## config.mk

```make
export PLATFORM = ihp-sg13g2
export DESIGN_NAME = cpu_port_responder
export DESIGN_NICKNAME = d
export VERILOG_FILES = /design/src/rtl/cpu_port_responder.sv
export SDC_FILE = /design/constraint.sdc
export NUM_CORES = 1
export LEC_CHECK = 0
export ABC_AREA = 1
export ABC_CLOCK_PERIOD_IN_PS = 1100
export BUFFER_PORTS_ARGS = -buffer_cell sg13g2_buf_2
export CAP_MARGIN = 25
export CORE_ASPECT_RATIO = 0.8
export CORE_MARGIN = 20
export CORE_UTILIZATION = 45
export CTS_CLUSTER_SIZE = 5
export DETAILED_ROUTE_END_ITERATION = 12
export PLACE_DENSITY = 0.84
export SYNTH_ARGS = -nofsm -noshare
export SYNTH_HDL_FRONTEND = slang
export SYNTH_SLANG_ARGS = --single-unit
```

## constraint.sdc

```tcl
create_clock -name clk_i -period 1.1 [get_ports clk_i]
set_input_delay 0.22 -clock clk_i [delete_from_list [all_inputs] [get_ports clk_i]]
set_output_delay 0.22 -clock clk_i [all_outputs]
set_load 0.02 [all_outputs]
```

## src/rtl/cpu_port_responder.sv

```systemverilog
// cpu_port_responder: port-bus I/O responder with LED latch, synchronised
// switch input, interval timer and control/status register.
// Optional feature macro: PORT_TIMER_EN (timer, CTRL/STATUS, irq_o).
module cpu_port_responder #(
  parameter logic [7:0]  BASE_ADDR   = 8'h00,
  parameter int unsigned WAIT_STATES = 1
) (
  input  logic       clk_i,
  input  logic       rst_i,
  input  logic       port_cyc_i,
  input  logic       port_stb_i,
  input  logic       port_we_i,
  input  logic [7:0] port_adr_i,
  input  logic [7:0] port_dat_i,
  output logic [7:0] port_dat_o,
  output logic       port_ack_o,
  input  logic [7:0] sw_i,
  output logic [7:0] led_o,
  output logic       irq_o
);

  typedef enum logic [1:0] {S_IDLE, S_WAIT, S_ACK, S_HOLD} state_t;

  localparam logic [2:0] WLOAD = (WAIT_STATES == 0) ? 3'd0 : 3'(WAIT_STATES - 1);

  state_t     state_q, state_d;
  logic [2:0] wcnt_q, wcnt_d;
  logic       ack_q;
  logic [7:0] dat_q, dat_d;
  logic [7:0] led_q, led_d;
  logic [7:0] sw_meta_q, sw_sync_q;
  logic [7:0] rd_mux;
  logic       hit, commit, wr_c, rd_c;
  logic [1:0] sel;

  assign hit  = port_cyc_i & port_stb_i & (port_adr_i[7:2] == BASE_ADDR[7:2]);
  assign sel  = port_adr_i[1:0];
  // ACK is only entered from IDLE or WAIT, so state_d == ACK marks the commit edge.
  assign commit = (state_d == S_ACK);
  assign wr_c   = commit & port_we_i;
  assign rd_c   = commit & ~port_we_i;

  // Bus handshake: wait-state countdown, single-cycle ack, hold until strobe drops.
  always_comb begin
    state_d = state_q;
    wcnt_d  = wcnt_q;
    case (state_q)
      S_IDLE: begin
        if (hit) begin
          if (WAIT_STATES == 0) begin
            state_d = S_ACK;
          end else begin
            wcnt_d  = WLOAD;
            state_d = S_WAIT;
          end
        end
      end
      S_WAIT: begin
        if (!port_cyc_i || !port_stb_i) begin
          state_d = S_IDLE;
        end else if (wcnt_q == 3'd0) begin
          state_d = S_ACK;
        end else begin
          wcnt_d = wcnt_q - 3'd1;
        end
      end
      S_ACK:  state_d = S_HOLD;
      S_HOLD: if (!port_stb_i) state_d = S_IDLE;
      default: state_d = S_IDLE;
    endcase
  end

  // Handshake state, ack and read-data registers.
  always_ff @(posedge clk_i or posedge rst_i) begin
    if (rst_i) begin
      state_q <= S_IDLE;
      wcnt_q  <= '0;
      ack_q   <= 1'b0;
      dat_q   <= '0;
    end else begin
      state_q <= state_d;
      wcnt_q  <= wcnt_d;
      ack_q   <= commit;
      dat_q   <= dat_d;
    end
  end

  assign port_ack_o = ack_q;
  assign port_dat_o = dat_q;
  assign dat_d      = rd_c ? rd_mux : '0;
  assign led_d      = (wr_c && sel == 2'd0) ? port_dat_i : led_q;
  assign led_o      = led_q;

  // LED latch and two-flop switch synchroniser.
  always_ff @(posedge clk_i or posedge rst_i) begin
    if (rst_i) begin
      led_q     <= '0;
      sw_meta_q <= '0;
      sw_sync_q <= '0;
    end else begin
      led_q     <= led_d;
      sw_meta_q <= sw_i;
      sw_sync_q <= sw_meta_q;
    end
  end

`ifdef PORT_TIMER_EN
  logic [7:0] reload_q, reload_d, count_q, count_d;
  logic       ten_q, ten_d, ien_q, ien_d, flag_q, flag_d;

  // Timer and CTRL update; the effective enable for this edge is the value
  // being written, so a disabling CTRL write freezes count immediately.
  always_comb begin
    reload_d = reload_q;
    count_d  = count_q;
    ten_d    = ten_q;
    ien_d    = ien_q;
    flag_d   = flag_q;
    if (wr_c && sel == 2'd3) begin
      ten_d = port_dat_i[0];
      ien_d = port_dat_i[1];
      if (port_dat_i[7]) flag_d = 1'b0;
    end
    if (wr_c && sel == 2'd2) begin
      reload_d = port_dat_i;
      count_d  = port_dat_i;
    end else if (ten_d) begin
      if (count_q == 8'd0) begin
        count_d = reload_q;
        flag_d  = 1'b1;
      end else begin
        count_d = count_q - 8'd1;
      end
    end
  end

  // Timer and control registers.
  always_ff @(posedge clk_i or posedge rst_i) begin
    if (rst_i) begin
      reload_q <= '0;
      count_q  <= '0;
      ten_q    <= 1'b0;
      ien_q    <= 1'b0;
      flag_q   <= 1'b0;
    end else begin
      reload_q <= reload_d;
      count_q  <= count_d;
      ten_q    <= ten_d;
      ien_q    <= ien_d;
      flag_q   <= flag_d;
    end
  end

  assign irq_o = flag_q & ien_q;

  // Read data selection.
  always_comb begin
    rd_mux = '0;
    case (sel)
      2'd0: rd_mux = led_q;
      2'd1: rd_mux = sw_sync_q;
      2'd2: rd_mux = count_q;
      2'd3: rd_mux = {flag_q, 5'b0, ien_q, ten_q};
      default: rd_mux = '0;
    endcase
  end
`else
  assign irq_o = 1'b0;

  // Read data selection; timer addresses read as zero.
  always_comb begin
    rd_mux = '0;
    case (sel)
      2'd0: rd_mux = led_q;
      2'd1: rd_mux = sw_sync_q;
      default: rd_mux = '0;
    endcase
  end
`endif

endmodule

```

======== Word level (Yosys, flattened, before mapping) ========
Index checks and enable logic that the tools add are counted.
word-level totals
  bits of input ports ..................... 29
  logic and storage cells ................. 42
  register bits ........................... 38
operators by class
  add/sub/neg operators ................... 1
  muxes and demuxes ....................... 11
  equality and inequality tests ........... 8
  bitwise logic cells ..................... 5
  reductions and logical operators ........ 10
operators with widths
  operator               count
  $pmux W8 S2            1
  $mux W3                3
  $mux W2                4
  $mux W8                1
  $pmux W2 S4            1
  $eq A2 B2 Y1 const B   3
  $logic_not A6 Y1       1
  $ne A2 B2 Y1 const B   3
  $pmux W3 S2            1
  $and A1 B1 Y1          4
  $eq A2 B1 Y1 const B   2
  $logic_not A2 Y1       2
  $reduce_and A4 Y1      1
  $logic_not A3 Y1       1
  $sub A3 B1 Y3 const B  1
  $logic_not A1 Y1       2
  $reduce_bool A2 Y1     1
  $logic_and A1 B1 Y1    1
  $logic_or A1 B1 Y1     1
  $not A1 Y1             1

======== Depth between registers and ports, before layout ========
Gate-level depths: netlist of the first run.
  depth after elaboration ................. 7
  depth in mapped cells ................... 8
  gate-level depth less buffers ........... 7

======== Worst setup path after synthesis of the first run ========
OpenSTA, ideal clock, no wires.
  kind .................................... input -> register
  start point ............................. in port_cyc_i
  end point ............................... reg led_q[0], in the netlist led_o[0]
  arrival time ............................ 0.715 ns
  slack ................................... 0.264 ns
  cell stages on the path ................. 8
  path buffers ............................ 1
  data required time ...................... 0.979 ns
  setup time .............................. 0.121 ns
  cell sequence ........................... nand2_1 > inv_2 > nand2_2 > nor2_2 > nand2_2 > buf_8 > nand2_1 > o21ai_1
between the ends
  word-level cells in the longest chain between the ends .. 7
RTL lines
  element                                                     line    source
  start: declaration                                          10      input logic port_cyc_i,
  $and A1 B1 Y1 / $logic_not A1 Y1 (equally long branches)    36, 59
  $and A1 B1 Y1 / $logic_or A1 B1 Y1 (equally long branches)  36, 59
  $mux W2, on equally long branches                           49, 59
  $pmux W2 S4 (*)                                             47      case (state_q)
  $eq A2 B2 Y1 (*)                                            39      assign commit = (state_d == S_ACK);
  via commit                                                  33      logic hit, commit, wr_c, rd_c;
  $and A1 B1 Y1 (*)                                           40      assign wr_c = commit & port_we_i;
  $logic_and A1 B1 Y1 (*)                                     91      assign led_d = (wr_c && sel == 2'd0) ? port_dat_i : led_q;
  end signal: assignment                                      101     led_q <= led_d;
  end: declaration                                            30      logic [7:0] led_q, led_d;
The timed path passes the listed nets; every way through them passes the cells marked *.
A chain may end at the register's enable or synchronous reset.

======== Worst setup path after layout of the first run ========
  start point ............................. reg state_q[0]
  end point ............................... reg led_q[0], in the netlist led_o[0]
between the ends
  word-level cells in the longest chain between the ends .. 6
RTL lines
  element                   line  source
  start: declaration        26    state_t state_q, state_d;
  start signal: assignment  81    state_q <= state_d;
  $mux W2                   61    end else if (wcnt_q == 3'd0) begin
  $mux W2                   59    if (!port_cyc_i || !port_stb_i) begin
  $pmux W2 S4 (*)           47
  $eq A2 B2 Y1 (*)          39
  via commit                33
  $and A1 B1 Y1 (*)         40
  $logic_and A1 B1 Y1 (*)   91
Marks and branches as above.

==> results.md, run 1 <==
- Worst slew pin tran: 0.292 ns
- CP Cell Sequence: inv_4 -> nor2_2 -> nand2_2 -> nor2_2 -> nand2_2 -> buf_1 -> o21ai_1
- Die Area: 13500 µm²
- Max Clock Skew: 0.00406 ns
- Die width: 125 µm
- Status: completed
- Synth Instances: 124
- CP startpoint kind: flip-flop
- Initial DRC Count: 12
- Sequential element share of the synthesized area: 0.719
- Post-route minimum period: 0.967 ns
- Die height: 108 µm
- Clk slew on worst S/H paths: 0.04 ns
- Mean area per synthesized cell: 20.9 µm²
- Synthesized area: 2590 µm²
- Final hold viol count: 0
- Req. time, crit path: 1.19 ns
- Share of layout cells above drive strength 1: 0.358
- Detailed Place HPWL: 3780 µm
- Post-CTS Setup Bufs: 0
- Area Overhead vs Synth: 23.4%
- DR vias/cell: 5.49
- Num CTS Buffers: 9
- Routed wire per std cell: 25.4 µm
- Clk Latency, worst-skew pair: 0.22 ns
- Post-CTS sizing: 0
- Initial antenna violation count: 0
- DRT Pass-1 Iters: 4
- Mux share of post-synthesis cell area: 0
- Max incr delay on CP: 0.21 ns
- Warnings, synthesis: 1
- Peak Freq: 1030 MHz
- DRC: 0
- Synth cell types: 20
- RSZ-0062 raised after global routing: no
- Synthesis-stage register bit count: 38
- Worst setup path class: reg -> reg
- Placer Congestion: 0.506
- Routed vias: 1027
- Standard-cell row count: 17
- WL final: 4760 µm
- Initial Util: 0.477
- Nets: 216
- Pwr Density: 949 nW/µm²
- Xor/xnor cell area share of the yosys netlist: 0.00561
- First-pass GRT wire length: 7260 µm
- Critical path's slowest cell: dfrbpq_1
- Critical path fanouts, max: 8
- IO buf count: 45
- Root buffer cell: buf_4
- Seq. cell area: 1860 µm²
- Number of global-route vias before repair: 1120
- Antenna cells: 0
- Core box area: 5430 µm²
- Total track usage: 0.0516
- Top cell type's share of synthesized area: 0.719
- # Taps: 0
- CTS tree: built
- Final setup viols: 0
- Io pins: 47
- Fin. max-slew vios: 0
- Area occupied by multi-input gates: 611 µm²
- Fill count: 285
- Antenna Nets Post-Route: 0
- Fin util: 0.589
- Simple-gate area share of the yosys netlist: 0.155
- Setup TNS: 0 ns
- GR Overflow Total: 0
- H-tree levels: 3
- Tcrit/Tclk final: 0.879
- Leak: 159 nW
- Ys flop type: dfrbpq_1
- Synth Net Count: 153
- Clock Path Buffers: 2
- Max-fanout violation count: 0
- Slew margin rel.: 0.884
- Max VDD drop: 4850 µV
- Largest net degree at the start of global routing: 9
- # hold bufs at CTS: 0
- Setup crit end kind: flip-flop
- Critical path arrival: 1.05 ns
- HP Class: in -> reg
- Clock Sink Count: 38
- Largest family of logic cells by synthesized area: simple AND/OR/NAND/NOR gates
- Max Cap Viol: 0
- Synth area leader: dfrbpq_1
- Synth top area cells: dfrbpq_1, nand2_1, nor2_1
- Compound-Gate Fraction of Synth Area: 0.0756
cells by family after synthesis:
kind of cell              after synthesis
and+or+nand+nor                        49
DFF                                    38
AOI/OAI and AO/OA                      20
buffers and inverters                  15
xor gates and xnor gates                1
other                                   1
layout by cell type, fill, tap and decap left out, types with 2 or more instances in the layout:
cell and n:
buf_4 9, nand2_2 3, buf_1 5, o21ai_1 11
nand3_1 5, buf_2 48, inv_1 13, a22oi_1 8
nor2_1 15, nand2_1 18, nor2_2 3, nor2b_1 2
dfrbpq_1 38
per-stage QoR:
| stage | power [W] | instances | hold WS [ns] | cell area (µm²) | setup WS [ns] |
|---|---|---|---|---|---|
| final | 0.00303 | 187 | 0.0857 | 3200 | 0.133 |
| after global routing | 0.00313 | 187 | 0.0576 | 3200 | 0.0356 |
| after CTS | 0.00304 | 187 | 0.0781 | 3200 | 0.141 |
| after detailed placement | 0.00245 | 176 | 0.185 | 3050 | 0.108 |
| after global placement | 0.00243 | 176 | 0.186 | 3050 | 0.151 |
| after floorplan | 0.00230 | 124 | 0.184 | 2590 | 0.0113 |
Yosys cell counts, types with 2 or more instances:
master    count
nor2b_1       2
nor2_2        3
nand2_1      18
a22oi_1       8
nand3_1       5
dfrbpq_1     38
o21ai_1      11
nor2_1       15
inv_1        11
nand2_2       3
worst paths after layout:
kind                       cells past startpoint    startpoint  slack (ns)            end
setup / recovery                               7    state_q[0]        0.13       led_o[0]
hold / removal                                 1       sw_i[6]        0.09   sw_meta_q[6]
setup reg to reg                               7    state_q[0]        0.13       led_o[0]
hold reg to reg                                0  sw_meta_q[4]        0.19   sw_sync_q[4]
max in group asynchronous                      4         rst_i        0.55  port_dat_o[7]
min in group asynchronous                      2         rst_i        0.27   sw_meta_q[2]
routing by layer:
metal	GRT usage	vias to the layer above	wire [µm]
Metal4	0.00111	0	111
Metal5	0	-	0
Metal2	0.148	456	2910
Metal1	-	553	-
Metal3	0.0703	18	1730
worst max-delay path, delay by kind of cell, from the launching register on:
kind	cells	cell delay [ns]
AND/OR/NAND/NOR	4	0.33
flip-flops	1	0.21
buffers and inverters	2	0.19
AO/OA/AOI/OAI	1	0.11
power by group:
part	internal (W)	switching (W)
registers	0.00204	0.0000662
clock network	0.000305	0.000295
logic	0.000134	0.000197
state kept, by name (all words and copies together), names as in the netlist:
register	flops
sw_meta_q	8
state_q	2
wcnt_q	3
port_dat_o	8
led_o	8
port_ack_o	1
sw_sync_q	8
final cells by class:
cell class                      instances  share of cell area
Timing Repair Buffer                   54               0.155
Tie cell                                1             0.00227
Clock inverter                          2             0.00341
Sequential cell                        38               0.583
Multi-Input combinational cell         70               0.191
Inverter                               13              0.0244
Clock buffer                            9              0.0409
Note: power is estimated with default switching activity, not from simulation.
==> run 2: changes to the inputs <==
--- a/config.mk
+++ b/config.mk
@@ -10,11 +10,11 @@
 export BUFFER_PORTS_ARGS = -buffer_cell sg13g2_buf_2
 export CAP_MARGIN = 25
 export CORE_ASPECT_RATIO = 0.8
-export CORE_MARGIN = 20
+export CORE_MARGIN = 30
 export CORE_UTILIZATION = 45
 export CTS_CLUSTER_SIZE = 5
 export DETAILED_ROUTE_END_ITERATION = 12
-export PLACE_DENSITY = 0.84
+export PLACE_DENSITY = 0.72
 export SYNTH_ARGS = -nofsm -noshare
 export SYNTH_HDL_FRONTEND = slang
 export SYNTH_SLANG_ARGS = --single-unit
==> results.md, run 2 (synthesis results as in run 1) <==
- Req. time, crit path: 1.19 ns (about the same)
- Worst slew pin tran: 0.316 ns (+0.0239 ns)
- WL Metal4: 53 µm (-52%)
- CTS tree: built
- Io pins: 47 (unchanged)
- Fill count: 289 (+1.4%)
- Detailed Place HPWL: 4120 µm (+8.9%)
- Max Clock Skew: 0.00496 ns (+0.000902 ns)
- Die width: 145 µm (+16%)
- Commonest non-fill, non-tap cell in the layout: buf_2
- Max Cap Viol: 0 (unchanged)
- Fin util: 0.593 (+0.00401)
- Antenna cells: 0 (unchanged)
- Area Overhead vs Synth: 24.2%
- Initial antenna violation count: 0 (unchanged)
- Largest net degree at the start of global routing: 9 (unchanged)
- Standard-cell row count: 17 (unchanged)
- Die height: 128 µm (+19%)
- HP Class: in -> reg
- Routed vias: 1022 (-0.49%)
- Hold Path Cell Cnt: 1 (unchanged)
- Critical path arrival: 1.08 ns (+0.03 ns)
- Max incr delay on CP: 0.21 ns (about the same)
- Post-CTS sizing: 0 (unchanged)
- First-pass GRT wire length: 7470 µm (+3.0%)
- Post-layout instance count excluding filler cells: 190 (+1.6%)
- Metal2 Wirelength: 3070 µm (+5.4%)
- Routed wire per std cell: 26.7 µm (+5.1%)
- DRT Pass-1 Iters: 4 (unchanged)
- GR Overflow Total: 0 (unchanged)
- Clock Sink Count: 38 (unchanged)
- Total track usage: 0.0383 (-0.0133)
- IO buf count: 45 (unchanged)
- WL Metal3: 1950 µm (+13%)
- Number of global-route vias before repair: 1062 (-5.2%)
- H-tree levels: 3 (unchanged)
- Post-CTS Setup Bufs: 0 (unchanged)
- Status: completed
- Max VDD drop: 14600 µV (+200%)
- WL final: 5080 µm (+6.8%)
- Share of layout cells above drive strength 1: 0.353 (-0.00566)
- Commonest non-fill, non-tap cells in the layout: buf_2, dfrbpq_1, nand2_1, nor2_1, inv_1
- Initial Util: 0.477 (unchanged)
- Clk slew on worst S/H paths: 0.04 ns (about the same)
- Critical path's slowest cell: dfrbpq_1
- Slew margin rel.: 0.874 (-0.00953)
- DR vias/cell: 5.38 (-2.1%)
- Core box area: 5430 µm² (unchanged)
- Placed Cells: 179 (+1.7%)
- Critical path fanouts, max: 8 (unchanged)
- Antenna Nets Post-Route: 0 (unchanged)
- Placer Congestion: 0.514 (+1.6%)
- FF-to-FF path depth: 7 (unchanged)
- Final setup viols: 0 (unchanged)
- Pwr Density: 942 nW/µm² (-0.76%)
- Setup TNS: 0 ns (unchanged)
- Die Area: 18500 µm² (+38%)
- CP Cell Sequence: inv_4 -> nor2_2 -> nand2_2 -> nor2_2 -> nand2_2 -> buf_2 -> o21ai_1
- Initial DRC Count: 79 (+67)
- Root buffer cell: buf_4
- Fin. max-slew vios: 0 (unchanged)
- Peak Freq: 1000 MHz (-3.1%)
- Leak: 156 nW (-1.8%)
- RSZ-0062 raised after global routing: no
- # Taps: 0 (unchanged)
- Final hold viol count: 0 (unchanged)
- Clock Path Buffers: 2 (unchanged)
- Post-route minimum period: 0.997 ns (+0.0306 ns)
- Tcrit/Tclk final: 0.907 (+0.0279)
- Nets: 219 (+1.4%)
- CP startpoint kind: flip-flop
- Max-fanout violation count: 0 (unchanged)
- DRC: 0 (unchanged)
- Setup crit end kind: flip-flop
- Num CTS Buffers: 9 (unchanged)
- # hold bufs at CTS: 0 (unchanged)
- Worst setup path class: reg -> reg
- Clk Latency, worst-skew pair: 0.22 ns (about the same)
## run 2: cell types whose count changed in the layout (fill, tap and decap cells not counted), sizes merged
cell  before  now
buf       63   66
## run 2: final timing paths
path                               from            end  slack (ns)
min                             sw_i[3]   sw_meta_q[3]        0.09
max reg2reg                  state_q[0]       led_o[1]        0.10
max in group asynchronous         rst_i  port_dat_o[4]        0.55
min reg2reg                sw_meta_q[7]   sw_sync_q[7]        0.19
max                          state_q[0]       led_o[1]        0.10
min in group asynchronous         rst_i     state_q[1]        0.39
## run 2: metrics by stage
step	area [µm²]	hold slack, ns	worst slack (ns)	total power (W)
final	3220	0.0860	0.103	0.00303
after global routing	3220	0.0587	0.00685	0.00314
after CTS	3220	0.0759	0.109	0.00305
after detailed placement	3080	0.185	0.0916	0.00246
after global placement	3080	0.185	0.155	0.00243
after floorplan	2590	0.184	0.0113	0.00230
## run 2: layout make-up
class | count | area, µm² | share of cell area
inverters | 13 | 78.0 | 0.0243
flip-flops and latches | 38 | 1860 | 0.579
clock inverters | 2 | 10.9 | 0.00338
repair buffers | 57 | 517 | 0.161
multi-input cells | 70 | 611 | 0.190
clock buffers | 9 | 131 | 0.0406
tie cells | 1 | 7.26 | 0.00226
## run 2: power by group
| group | internal (W) | switching (W) |
|---|---|---|
| Combinational | 0.000135 | 0.000202 |
| Sequential | 0.00204 | 0.0000650 |
| Clock | 0.000304 | 0.000288 |
## run 2: per-layer routing
metal | part of all wire | global-route usage
Metal2 | 0.60 | 0.106
Metal3 | 0.38 | 0.0541
Metal4 | 0.010 | 0.000249
Metal5 | 0 | 0
## run 2: critical path, delay by kind of cell, from the launching register on
kind	cells	cell delay, ns
AND/OR/NAND/NOR	4	0.38
buffers and inverters	2	0.18
AO/OA/AOI/OAI	1	0.10
flip-flops	1	0.21
==> run 3: changes to the inputs <==
--- a/config.mk
+++ b/config.mk
@@ -6,7 +6,7 @@
 export NUM_CORES = 1
 export LEC_CHECK = 0
 export ABC_AREA = 1
-export ABC_CLOCK_PERIOD_IN_PS = 1100
+export ABC_CLOCK_PERIOD_IN_PS = 830
 export BUFFER_PORTS_ARGS = -buffer_cell sg13g2_buf_2
 export CAP_MARGIN = 25
 export CORE_ASPECT_RATIO = 0.8
@@ -15,6 +15,7 @@
 export CTS_CLUSTER_SIZE = 5
 export DETAILED_ROUTE_END_ITERATION = 12
 export PLACE_DENSITY = 0.72
+export RECOVER_POWER = 50
 export SYNTH_ARGS = -nofsm -noshare
 export SYNTH_HDL_FRONTEND = slang
 export SYNTH_SLANG_ARGS = --single-unit
==> constraint.sdc (replaced) <==
create_clock -name clk_i -period 0.83 [get_ports clk_i]
set_input_delay 0.166 -clock clk_i [delete_from_list [all_inputs] [get_ports clk_i]]
set_output_delay 0.166 -clock clk_i [all_outputs]
set_load 0.02 [all_outputs]
==> results.md, run 3 (synthesis results as in run 1) <==
- Status: complete, but fails checks
- Failing checks: negative setup slack
- Critical path fanouts, max: 8 (unchanged)
- Max VDD drop: 7380 µV (-49%)
- Clk Latency, worst-skew pair: 0.22 ns (about the same)
- Flop pwr share: 0.661 (-0.032)
- Critical path arrival: 0.98 ns (-0.10 ns)
- H-tree levels: 3 (unchanged)
- Pwr Density: 1190 nW/µm² (+26%)
- Routed vias: 1108 (+8.4%)
- Detailed Place HPWL: 4110 µm (-0.31%)
- Antenna Nets Post-Route: 0 (unchanged)
- Fin. max-slew vios: 0 (unchanged)
- Standard-cell row count: 17 (unchanged)
- Max Cap Viol: 0 (unchanged)
- Max Clock Skew: 0.00462 ns (-0.000346 ns)
- Final setup margin: -0.0591 ns (-0.162 ns)
- Commonest non-fill, non-tap cells in the layout: buf_2, dfrbpq_1, buf_1, nand2_1, inv_1
- First-pass GRT wire length: 7730 µm (+3.4%)
- Int Power: 0.00342 W (+38%)
- Clock Path Buffers: 2 (unchanged)
- Nets: 246 (+12%)
- DRC: 0 (unchanged)
- Number of global-route vias before repair: 1116 (+5.1%)
- HP Class: in -> reg
- Clk slew on worst S/H paths: 0.04 ns (about the same)
- Worst slew pin tran: 0.215 ns (-0.101 ns)
- Crit path buffers/inverters: 2 (unchanged)
- Num CTS Buffers: 9 (unchanged)
- Most used cell, CP: nor2_2
- CP Cell Sequence: inv_4 -> nor2_2 -> nand2_2 -> nor2_2 -> buf_2 -> nand2_2 -> nor2_2
- Root buffer cell: buf_4
- DRT Pass-1 Iters: 4 (unchanged)
- Commonest non-fill, non-tap cell in the layout: buf_2
- GR Overflow Total: 0 (unchanged)
- Die width: 145 µm (unchanged)
- Setup TNS: -0.563 ns (-0.563 ns)
- DR vias/cell: 4.99 (-7.2%)
- Initial Util: 0.477 (unchanged)
- CP top delay family: simple AND/OR/NAND/NOR gates
- Hold slack: 0.0303 ns (-0.0557 ns)
- CP startpoint kind: flip-flop
- Switching part of the total: 0.186 (+0.00325)
- RSZ-0062 raised after global routing: yes
- Final hold viol count: 0 (unchanged)
- Placer Congestion: 0.525 (+2.1%)
- Initial antenna violation count: 0 (unchanged)
- PnR Total Power: 0.00420 W (+39%)
- WL final: 5260 µm (+3.5%)
- Psw: 0.000782 W (+41%)
- Leak: 146 nW (-6.6%)
- Placed Cells: 189 (+5.6%)
- Max-fanout violation count: 0 (unchanged)
- Peak Freq: 1120 MHz (+12%)
- Antenna cells: 0 (unchanged)
- Final setup viols: 18 (+18)
- Share of layout cells above drive strength 1: 0.351 (-0.00128)
- Core box area: 5430 µm² (unchanged)
- Routed wire per std cell: 23.7 µm (-11%)
- Critical path's slowest cell: dfrbpq_2
- Worst setup path class: reg -> reg
- Total track usage: 0.0402 (+0.00192)
- Area Overhead vs Synth: 36.6%
- Post-layout instance count excluding filler cells: 222 (+17%)
- # Taps: 0 (unchanged)
- Setup crit end kind: flip-flop
- Die Area: 18500 µm² (unchanged)
- Initial DRC Count: 62 (-22%)
- Largest net degree at the start of global routing: 9 (unchanged)
- Die height: 128 µm (unchanged)
- CTS tree: built
- IO buf count: 45 (unchanged)
- Clk pwr share: 0.211 (+0.015)
- Slew margin rel.: 0.914 (+0.0402)
- Post-route minimum period: 0.889 ns (-0.108 ns)
- Clock Sink Count: 38 (unchanged)
- Req. time, crit path: 0.93 ns (-0.26 ns)
- Tcrit/Tclk final: 1.07 (+0.165)
- Combinational Power Share: 0.128 (+0.017)
- Max incr delay on CP: 0.20 ns (about the same)
- Io pins: 47 (unchanged)
run 3: path summary, 6_finish.rpt:
kind	cells past startpoint	to	from	slack, ns
max in group asynchronous	3	port_dat_o[3]	rst_i	0.29
hold reg to reg	0	sw_sync_q[6]	sw_meta_q[6]	0.19
setup / recovery	7	port_dat_o[6]	state_q[0]	-0.06
setup reg to reg	7	port_dat_o[6]	state_q[0]	-0.06
hold / removal	1	sw_meta_q[6]	sw_i[6]	0.03
min in group asynchronous	3	sw_meta_q[6]	rst_i	0.36
run 3: cell type report:
class | count | area [µm²]
Tie cell | 1 | 7.26
Clock inverter | 2 | 10.9
Sequential cell | 38 | 1870
Multi-Input combinational cell | 70 | 637
Inverter | 13 | 78.0
Fill cell | 244 | 1890
Clock buffer | 14 | 167
Timing Repair Buffer | 84 | 771
run 3: metal layers:
metal	track usage	vias to the layer above	wire length, µm
Metal5	0	-	0
Metal4	0	0	175
Metal3	0.0559	31	1940
Metal2	0.113	456	3150
Metal1	-	621	-
run 3: worst register-to-register path, stage delays in order, from the launching register on:
cell      delay [ns]
dfrbpq_2        0.20
inv_4           0.03
nor2_2          0.08
nand2_2         0.07
nor2_2          0.08
buf_2           0.09
nand2_2         0.13
nor2_2          0.09
run 3: what timing repair did:
item,CTS,global route
pin swaps,9,3
hold endpoints to repair,0,7
setup endpoints to repair,19,20
gates resized for setup,7,4
hold buffers,0,7
setup buffers,8,3
run 3: power by group through the flow:
| stage | logic [W] | clock network, W | registers [W] |
|---|---|---|---|
| after floorplan | 0.000203 | 0 | 0.00285 |
| after global routing | 0.000600 | 0.000973 | 0.00279 |
| after CTS | 0.000499 | 0.000914 | 0.00278 |
| after global placement | 0.000445 | 0 | 0.00280 |
| after detailed placement | 0.000458 | 0 | 0.00281 |
| final | 0.000538 | 0.000885 | 0.00278 |
run 3: per-stage QoR:
| stage | instance area (µm²) | worst slack (ns) | utilization |
|---|---|---|---|
| floorplan | 2590 | -0.000206 | - |
| CTS | 3400 | -0.0225 | 0.626 |
| global route | 3540 | -0.125 | 0.651 |
| global placement | 3140 | -0.0192 | 0.579 |
| finish | 3540 | -0.0591 | 0.651 |
| detailed placement | 3140 | -0.0702 | 0.579 |
